<file path="src/rtl/vec_cpu_pkg.sv">
// rtl/vec_cpu_pkg.sv - shared memory-op encodings, sequencer states and default widths
package vec_cpu_pkg;

  localparam int DEF_VEC_LEN = 8;
  localparam int DEF_ELEM_W  = 8;

  // op[1]=1 is a load, op[0]=1 is a single-element (scalar) access
  typedef enum logic [1:0] {
    MEM_GV = 2'b00,
    MEM_GE = 2'b01,
    MEM_CV = 2'b10,
    MEM_CE = 2'b11
  } mem_op_e;

  typedef enum logic [1:0] {
    VMEM_IDLE   = 2'd0,
    VMEM_REQ    = 2'd1,
    VMEM_WAIT_R = 2'd2,
    VMEM_DONE   = 2'd3
  } vmem_state_e;

endpackage

</file>
<file path="src/rtl/vmem_timeout_cnt.sv">
// rtl/vmem_timeout_cnt.sv - handshake watchdog; expired_o holds once TIMEOUT idle cycles have elapsed
module vmem_timeout_cnt #(
  parameter int TIMEOUT = 255
) (
  input  logic clk,
  input  logic rst_n,
  input  logic run_i,
  input  logic clr_i,
  output logic expired_o
);

  localparam int CW = $clog2(TIMEOUT + 1);

  logic [CW-1:0] cnt_q, cnt_d;

  assign expired_o = (cnt_q == CW'(TIMEOUT));

  always_comb begin
    cnt_d = cnt_q;
    if (!run_i || clr_i) begin
      cnt_d = '0;
    end else if (!expired_o) begin
      cnt_d = cnt_q + CW'(1);
    end
  end

  always_ff @(posedge clk or negedge rst_n) begin
    if (!rst_n) begin
      cnt_q <= '0;
    end else begin
      cnt_q <= cnt_d;
    end
  end

endmodule

</file>
<file path="src/rtl/vec_mem_sequencer.sv">
// rtl/vec_mem_sequencer.sv - sequences CV/CE/GV/GE accesses onto the data-memory port
// Optional handshake watchdog and mem_err reporting under VMEM_TIMEOUT_EN.
module vec_mem_sequencer
  import vec_cpu_pkg::*;
#(
  parameter int VEC_LEN = DEF_VEC_LEN,
  parameter int ELEM_W  = DEF_ELEM_W,
  parameter int ADDR_W  = 16,
  parameter int TIMEOUT = 255
) (
  input  logic                      clk,
  input  logic                      rst_n,
  input  logic                      cl_mem_st,
  input  logic [1:0]                cl_mem_op,
  input  logic [ADDR_W-1:0]         base_addr,
  input  logic [VEC_LEN*ELEM_W-1:0] vec_wdata,
  input  logic [ELEM_W-1:0]         esc_wdata,
  output logic                      mem_rdy,
  output logic                      mem_err,
  output logic [VEC_LEN*ELEM_W-1:0] vec_rdata,
  output logic [ELEM_W-1:0]         esc_rdata,
  output logic                      dmem_req,
  output logic                      dmem_we,
  output logic [ADDR_W-1:0]         dmem_addr,
  output logic [ELEM_W-1:0]         dmem_wdata,
  input  logic                      dmem_gnt,
  input  logic                      dmem_rvalid,
  input  logic [ELEM_W-1:0]         dmem_rdata
);

  localparam int IDX_W = $clog2(VEC_LEN + 1);
  localparam int SEL_W = (VEC_LEN > 1) ? $clog2(VEC_LEN) : 1;

  if (TIMEOUT < 1) begin : g_bad_timeout
    $error("vec_mem_sequencer: TIMEOUT must be at least 1");
  end

  vmem_state_e               state_q, state_d;
  mem_op_e                   op_q, op_d;
  logic [ADDR_W-1:0]         base_q, base_d;
  logic [VEC_LEN*ELEM_W-1:0] vwdata_q, vwdata_d, vrdata_q, vrdata_d;
  logic [ELEM_W-1:0]         ewdata_q, ewdata_d, erdata_q, erdata_d;
  logic [IDX_W-1:0]          idx_q, idx_d, last_idx;
  logic [SEL_W-1:0]          sel;
  logic                      tmo, abort, is_last;

  assign sel      = idx_q[SEL_W-1:0];
  assign last_idx = op_q[0] ? '0 : IDX_W'(VEC_LEN - 1);
  assign is_last  = (idx_q == last_idx);
  assign abort    = tmo && (((state_q == VMEM_REQ) && !dmem_gnt) ||
                            ((state_q == VMEM_WAIT_R) && !dmem_rvalid));

  assign dmem_req   = (state_q == VMEM_REQ);
  assign dmem_we    = (state_q == VMEM_REQ) && !op_q[1];
  assign dmem_addr  = base_q + ADDR_W'(idx_q);
  assign dmem_wdata = op_q[0] ? ewdata_q : vwdata_q[sel*ELEM_W +: ELEM_W];
  assign mem_rdy    = (state_q == VMEM_DONE);
  assign vec_rdata  = vrdata_q;
  assign esc_rdata  = erdata_q;

  always_comb begin
    state_d  = state_q;
    op_d     = op_q;
    base_d   = base_q;
    vwdata_d = vwdata_q;
    ewdata_d = ewdata_q;
    vrdata_d = vrdata_q;
    erdata_d = erdata_q;
    idx_d    = idx_q;
    unique case (state_q)
      VMEM_IDLE: begin
        if (cl_mem_st) begin
          state_d  = VMEM_REQ;
          op_d     = mem_op_e'(cl_mem_op);
          base_d   = base_addr;
          vwdata_d = vec_wdata;
          ewdata_d = esc_wdata;
          idx_d    = '0;
          if (mem_op_e'(cl_mem_op) == MEM_CV) vrdata_d = '0;
          if (mem_op_e'(cl_mem_op) == MEM_CE) erdata_d = '0;
        end
      end
      VMEM_REQ: begin
        if (dmem_gnt) begin
          if (op_q[1]) begin
            state_d = VMEM_WAIT_R;
          end else begin
            idx_d   = idx_q + IDX_W'(1);
            state_d = is_last ? VMEM_DONE : VMEM_REQ;
          end
        end else if (abort) begin
          state_d = VMEM_DONE;
        end
      end
      VMEM_WAIT_R: begin
        if (dmem_rvalid) begin
          if (op_q == MEM_CE) erdata_d = dmem_rdata;
          else vrdata_d[sel*ELEM_W +: ELEM_W] = dmem_rdata;
          idx_d   = idx_q + IDX_W'(1);
          state_d = is_last ? VMEM_DONE : VMEM_REQ;
        end else if (abort) begin
          state_d = VMEM_DONE;
        end
      end
      VMEM_DONE: state_d = VMEM_IDLE;
      default:   state_d = VMEM_IDLE;
    endcase
  end

  always_ff @(posedge clk or negedge rst_n) begin
    if (!rst_n) begin
      state_q  <= VMEM_IDLE;
      op_q     <= MEM_GV;
      base_q   <= '0;
      vwdata_q <= '0;
      ewdata_q <= '0;
      vrdata_q <= '0;
      erdata_q <= '0;
      idx_q    <= '0;
    end else begin
      state_q  <= state_d;
      op_q     <= op_d;
      base_q   <= base_d;
      vwdata_q <= vwdata_d;
      ewdata_q <= ewdata_d;
      vrdata_q <= vrdata_d;
      erdata_q <= erdata_d;
      idx_q    <= idx_d;
    end
  end

`ifdef VMEM_TIMEOUT_EN
  logic err_q;

  vmem_timeout_cnt #(.TIMEOUT(TIMEOUT)) u_wdog (
    .clk       (clk),
    .rst_n     (rst_n),
    .run_i     ((state_q == VMEM_REQ) || (state_q == VMEM_WAIT_R)),
    .clr_i     (dmem_gnt || dmem_rvalid),
    .expired_o (tmo)
  );

  always_ff @(posedge clk or negedge rst_n) begin
    if (!rst_n) begin
      err_q <= 1'b0;
    end else if (abort) begin
      err_q <= 1'b1;
    end else if (state_q == VMEM_IDLE) begin
      err_q <= 1'b0;
    end
  end

  assign mem_err = err_q && (state_q == VMEM_DONE);
`else
  assign tmo     = 1'b0;
  assign mem_err = 1'b0;
`endif

endmodule

</file>
<file path="config.mk">
export PLATFORM = ihp-sg13g2
export DESIGN_NAME = vec_mem_sequencer
export DESIGN_NICKNAME = d
export VERILOG_FILES = /design/src/rtl/vec_cpu_pkg.sv /design/src/rtl/vmem_timeout_cnt.sv /design/src/rtl/vec_mem_sequencer.sv
export SDC_FILE = /design/constraint.sdc
export NUM_CORES = 1
export LEC_CHECK = 0
export CORE_MARGIN = 25
export CORE_UTILIZATION = 30
export CTS_BUF_LIST = sg13g2_buf_8
export CTS_CLUSTER_DIAMETER = 60
export CTS_CLUSTER_SIZE = 6
export DETAILED_ROUTE_END_ITERATION = 16
export DONT_BUFFER_PORTS = 1
export PLACE_DENSITY = 0.54
export SYNTH_ARGS = -nofsm -noshare
export SYNTH_HDL_FRONTEND = slang
export SYNTH_SLANG_ARGS = --single-unit
</file>
<file path="constraint.sdc">
create_clock -name clk -period 1.4 [get_ports clk]
set_clock_uncertainty 0.1 [all_clocks]
set_input_delay 0.28 -clock clk [delete_from_list [all_inputs] [get_ports clk]]
set_output_delay 0.28 -clock clk [all_outputs]
set_load 0.05 [all_outputs]
</file>
-- After elaboration in Yosys (flattened, before gate mapping)
Cells that the tools add are included.
- divide/modulo/power cells: 0
- $lt $le $gt $ge: 0
- multiplexer cells: 24
- bitwise logic cells: 0
- $mul: 0
- reductions and logical operators: 10
- equality and inequality tests: 15
- shift-type cells: 3
- $add $sub $neg: 3
- operators with widths (cell ; count):
    $mux W64 ; 4
    $pmux W64 S2 ; 1
    $bwmux W64 ; 1
    $shift A8 B34 Y64 const A ; 1
    $shiftx A64 B7 Y8 ; 1
    $shiftx A8 B34 Y64 ; 1
    $mux W8 ; 5
    $neg A6 Y34 ; 1
    $add A16 B4 Y16 ; 1
    $mux W4 ; 4
    $pmux W8 S2 ; 1
    $reduce_and A5 Y1 ; 3
    $ne A2 B2 Y1 const B ; 6
    $pmux W4 S3 ; 1
    $eq A2 B2 Y1 const B ; 5
    $mux W2 ; 5
    $pmux W2 S4 ; 1
    $add A4 B1 Y4 const B ; 1
    $eq A4 B3 Y1 ; 1
    $ne A2 B1 Y1 const B ; 2
    $mux W3 ; 1
    $reduce_and A3 Y1 ; 1
    $reduce_bool A3 Y1 ; 1
    $eq A2 B1 Y1 const B ; 1
    other kinds (5) ; 5
- memories: 0
- bits in registers: 168
- output and inout bits: 100
- word-level logic and storage cells: 63
- ROM bits: 0
- bits in writable memories: 0
- bits in latches: 0
- bits of input ports: 103

-- Depth between registers and ports, before layout
- depth in word-level cells: 6
- gate-level depth with buffers: 8
- depth with buffers taken out: 5

-- Least setup slack after synthesis
Ideal clock, no wire load.
- path kind: reg-to-output
- from: reg idx_q[0]
- to: out dmem_wdata[2]
- path buffers: 3
- path slack: -0.265 ns
- required time: 1.020 ns
- arrival: 1.285 ns
- stages on the path, launching flop included: 7
- cell sequence: dfrbpq_1 buf_16 buf_2 buf_1 mux4_1 a21oi_1 o21ai_1
- cells in the longest elaborated chain, start to end: 2
- ends and longest elaborated chain (item ; line ; text):
    from (decl) ; vec_mem_sequencer.sv:43 ; logic [IDX_W-1:0] idx_q, idx_d, last_idx;
    from (signal assigned) ; vec_mem_sequencer.sv:128 ; idx_q <= idx_d;
    $shiftx A64 B7 Y8 ; vec_mem_sequencer.sv:56 ; assign dmem_wdata = op_q[0] ? ewdata_q : vwdata_q[sel*ELEM_W +: ELEM_W];
    $mux W8 ; vec_mem_sequencer.sv:56 ;
    to (decl) ; vec_mem_sequencer.sv:25 ; output logic [ELEM_W-1:0] dmem_wdata,
Every way passes these cells.

-- Final worst setup path
- from: reg base_q[1]
- to: out dmem_addr[6]
- cells in the longest elaborated chain, start to end: 1
- ends and longest elaborated chain (item ; line ; text):
    from (decl) ; vec_mem_sequencer.sv:40 ; logic [ADDR_W-1:0] base_q, base_d;
    from (signal assigned) ; vec_mem_sequencer.sv:123 ; base_q <= base_d;
    $add A16 B4 Y16 ; vec_mem_sequencer.sv:55 ; assign dmem_addr = base_q + ADDR_W'(idx_q);
    to (decl) ; vec_mem_sequencer.sv:24 ; output logic [ADDR_W-1:0] dmem_addr,
Every way passes these cells.

==> summary.md <==
| Metric | Value |
|---|---|
| First-pass GRT wire length | `50,030 um` |
| Critical path endpoint category | `primary output` |
| Port Buffer Count | `0` |
| Fin util | `0.3926` |
| Most common cell in the netlist | `dfrbpq_1` |
| Vias after detailed routing | `5,480` |
| Critical path class | `flip-flop to primary output` |
| Number of global-route vias before repair | `6,020` |
| Max transition margin | `0.8513` |
| Total Routing Usage GR | `0.06169` |
| Congestion Overflow GR | `0` |
| Hold Fails Final Rpt | `0` |
| Mapped cell area | `0.01429 sq mm` |
| Crit path from | `base_q[1]$_DFFE_PN0P_` |
| CTS Buffer Depth | `3` |
| Synth top area cells | `dfrbpq_1 58%, mux2_1 18%, mux4_1 4.3%, o21ai_1 2.7%, and2_1 2.3%` |
| Pins Over Slew Limit | `0` |
| DR iter-0 viols | `316` |
| Worst Hold Class | `input pin to asynchronous set/reset pin` |
| # rows | `57` |
| Primary FF master, synth | `dfrbpq_1` |
| Initial antenna violation count | `0` |
| Via/cell ratio | `6.292` |
| CTS sink count | `168` |
| VDD IR max | `17.93 mV` |
| Worst setup SP type | `flip-flop` |
| Final worst slack | `-0.4717 ns` |
| Tapcell Cnt | `0` |
| RSZ-0062 raised after global routing | `true` |
| Wirelength per Cell | `39.13 um` |
| Crit path required time | `1.02 ns` |
| N_diodes | `0` |
| Share of layout cells above drive strength 1 | `0.1722` |
| CTS tree | `built` |
| Post-synthesis sequential area ratio | `0.5759` |
| Yosys warns | `1` |
| Cells after synthesis | `638` |
| Slew of the pin with the lowest slew margin | `0.3728 ns` |
| Period utilization | `1.337` |
| # Max-Cap Violations | `0` |
| Worst-Skew Late Latency | `0.30 ns` |
| Synth top area share | `0.5759` |
| CTS root buf | `buf_8` |
| Total CTS buffers | `49` |
| Mean Syn Cell Area | `22.40 sq um` |
| Data arrival, critical path | `1.49 ns` |
| Setup violations, final | `23` |
| Max-fanout violation count | `1` |
| Largest net degree at the start of global routing | `169` |
| GP Congestion | `0.5534` |
| Synth cell types | `32` |
| F_max | `534.3 MHz` |
| DP HPWL | `25,240 um` |
| Initial Util | `0.3050` |
| Die H | `268.3 um` |
| Failing checks | `fanout limit, setup timing` |
| Worst r2r src | `idx_q[1]$_DFFE_PN0P_` |
| Syn-to-layout area delta | `28.72%` |
| Fin nets | `968` |
| DRT Wirelength | `34,090 um` |
| Core area | `0.04685 sq mm` |
| Initial DRT Pass Iterations | `4` |
| Worst-case reg-to-reg path depth | `9` |
| Die area | `0.07196 sq mm` |
| Die Width | `268.3 um` |
| CP max FO | `8` |
| Worst hold margin | `0.002594 ns` |
| Total Power | `0.02090 W` |
| Final critical-path required period | `1.872 ns` |
| Commonest cells post-synth | `168 x dfrbpq_1, 140 x mux2_1, 43 x nand2_1` |
| Leading area contributor after synthesis | `dfrbpq_1` |
| CTS H-tree lvls | `5` |
| Reg clk slew, reported paths | `0.03 ns` |
| Ports | `203` |
| P_leak | `1943 nW` |
| Syn nets | `741` |
| #FFs+latches synth | `168` |
| P per Cell Area | `1136 mW/mm^2` |
| Antenna Nets Post-Route | `0` |
| Status | `finished, violations left` |
| Residual DRC | `0` |
-- sequential cells by signal, indices dropped and copies added (netlist names) --
name	cells
vwdata_q	64
esc_rdata	8
vec_rdata	64
idx_q	4
state_q	2
base_q	16
op_q	2
ewdata_q	8
-- per-layer routing --
metal	GRT usage	vias to the layer above	routed length (um)
Metal4	0	2	502
Metal5	0	-	4
Metal1	-	2817	-
Metal2	0.1476	2592	17690
Metal3	0.1034	69	15890
-- area by class of cell --
type,instances,area (sq um)
fill,2750,28460
sequential,168,8241
multi-input combinational,396,5523
timing repair buffer,222,3271
clock buffer,49,1156
inverter,27,152.4
clock inverter,8,43.55
tie,1,7.258
-- stage by stage --
stage / area (sq um) / TNS, ns / std cells / setup slack, ns
4_1_cts: 18140 / -8.702 / 866 / -0.4436
6_report: 18390 / -8.328 / 871 / -0.4717
5_1_grt: 18390 / -11.12 / 871 / -0.5948
3_3_place_gp: 15030 / -1.932 / 694 / -0.1488
3_5_place_dp: 15030 / -2.695 / 694 / -0.1657
2_1_floorplan: 14390 / -2.919 / 638 / -0.2410
-- cell usage in the layout (no fill, tap or decap), types with 9 or more instances in the layout --
cell	Yosys	final
a21oi_2	1	9
and2_1	36	34
buf_1	24	56
buf_2	10	25
buf_8	2	81
dfrbpq_1	168	162
dlygate4sd3_1	0	98
inv_1	27	32
mux2_1	140	140
mux4_1	16	16
nand2_1	43	42
nand3_1	16	16
nor2_1	11	10
nor3_1	29	27
o21ai_1	42	42
xnor2_1	15	15
-- worst max-delay path, stage by stage, from the launching register on --
cell	delay [ns]
dfrbpq_2	0.19
a22oi_1	0.14
o21ai_1	0.13
a221oi_1	0.19
buf_2	0.16
nand3b_1	0.11
xnor2_1	0.14
buf_8	0.13
-- power breakdown --
part | internal (W) | switching [W]
clock network | 0.00258 | 0.00146
registers | 0.00876 | 0.00114
logic | 0.00375 | 0.00320
total | 0.0151 | 0.00580
-- logic make-up (layout without fill, tap and decap cells) --
group | count (synthesis) | in the layout | share of synthesized area
compound gates | 57 | 57 | 0.03770
xor+xnor | 22 | 22 | 0.02235
buf+inv | 73 | 306 | 0.04444
flops | 168 | 168 | 0.5759
mux | 156 | 156 | 0.2204
other cells | 1 | 1 | 0.0005079
simple gates | 161 | 161 | 0.09865
-- worst paths after layout --
path,slack [ns],end
min in group clk,0.03,vwdata_q[51]$_DFFE_PN0P_
max in group asynchronous,0.90,vec_rdata[40]$_DFFE_PN0P_
hold / removal,0.003,vwdata_q[1]$_DFFE_PN0P_
setup reg to reg,0.09,vec_rdata[11]$_DFFE_PN0P_
setup / recovery,-0.47,dmem_addr[6]
hold reg to reg,0.22,vwdata_q[6]$_DFFE_PN0P_
-- what timing repair did --
| item | 4_1_cts | 5_1_grt |
|---|---|---|
| setup endpoints to repair | 35 | 105 |
| cloned | 0 | 0 |
| gates resized for setup | 33 | 31 |
| endpoints found under the hold margin | 96 | 2 |
| setup buffers | 20 | 11 |
| pin swaps | 17 | 17 |
| hold buffers | 96 | 2 |
Power figures use the tool's default switching activity.
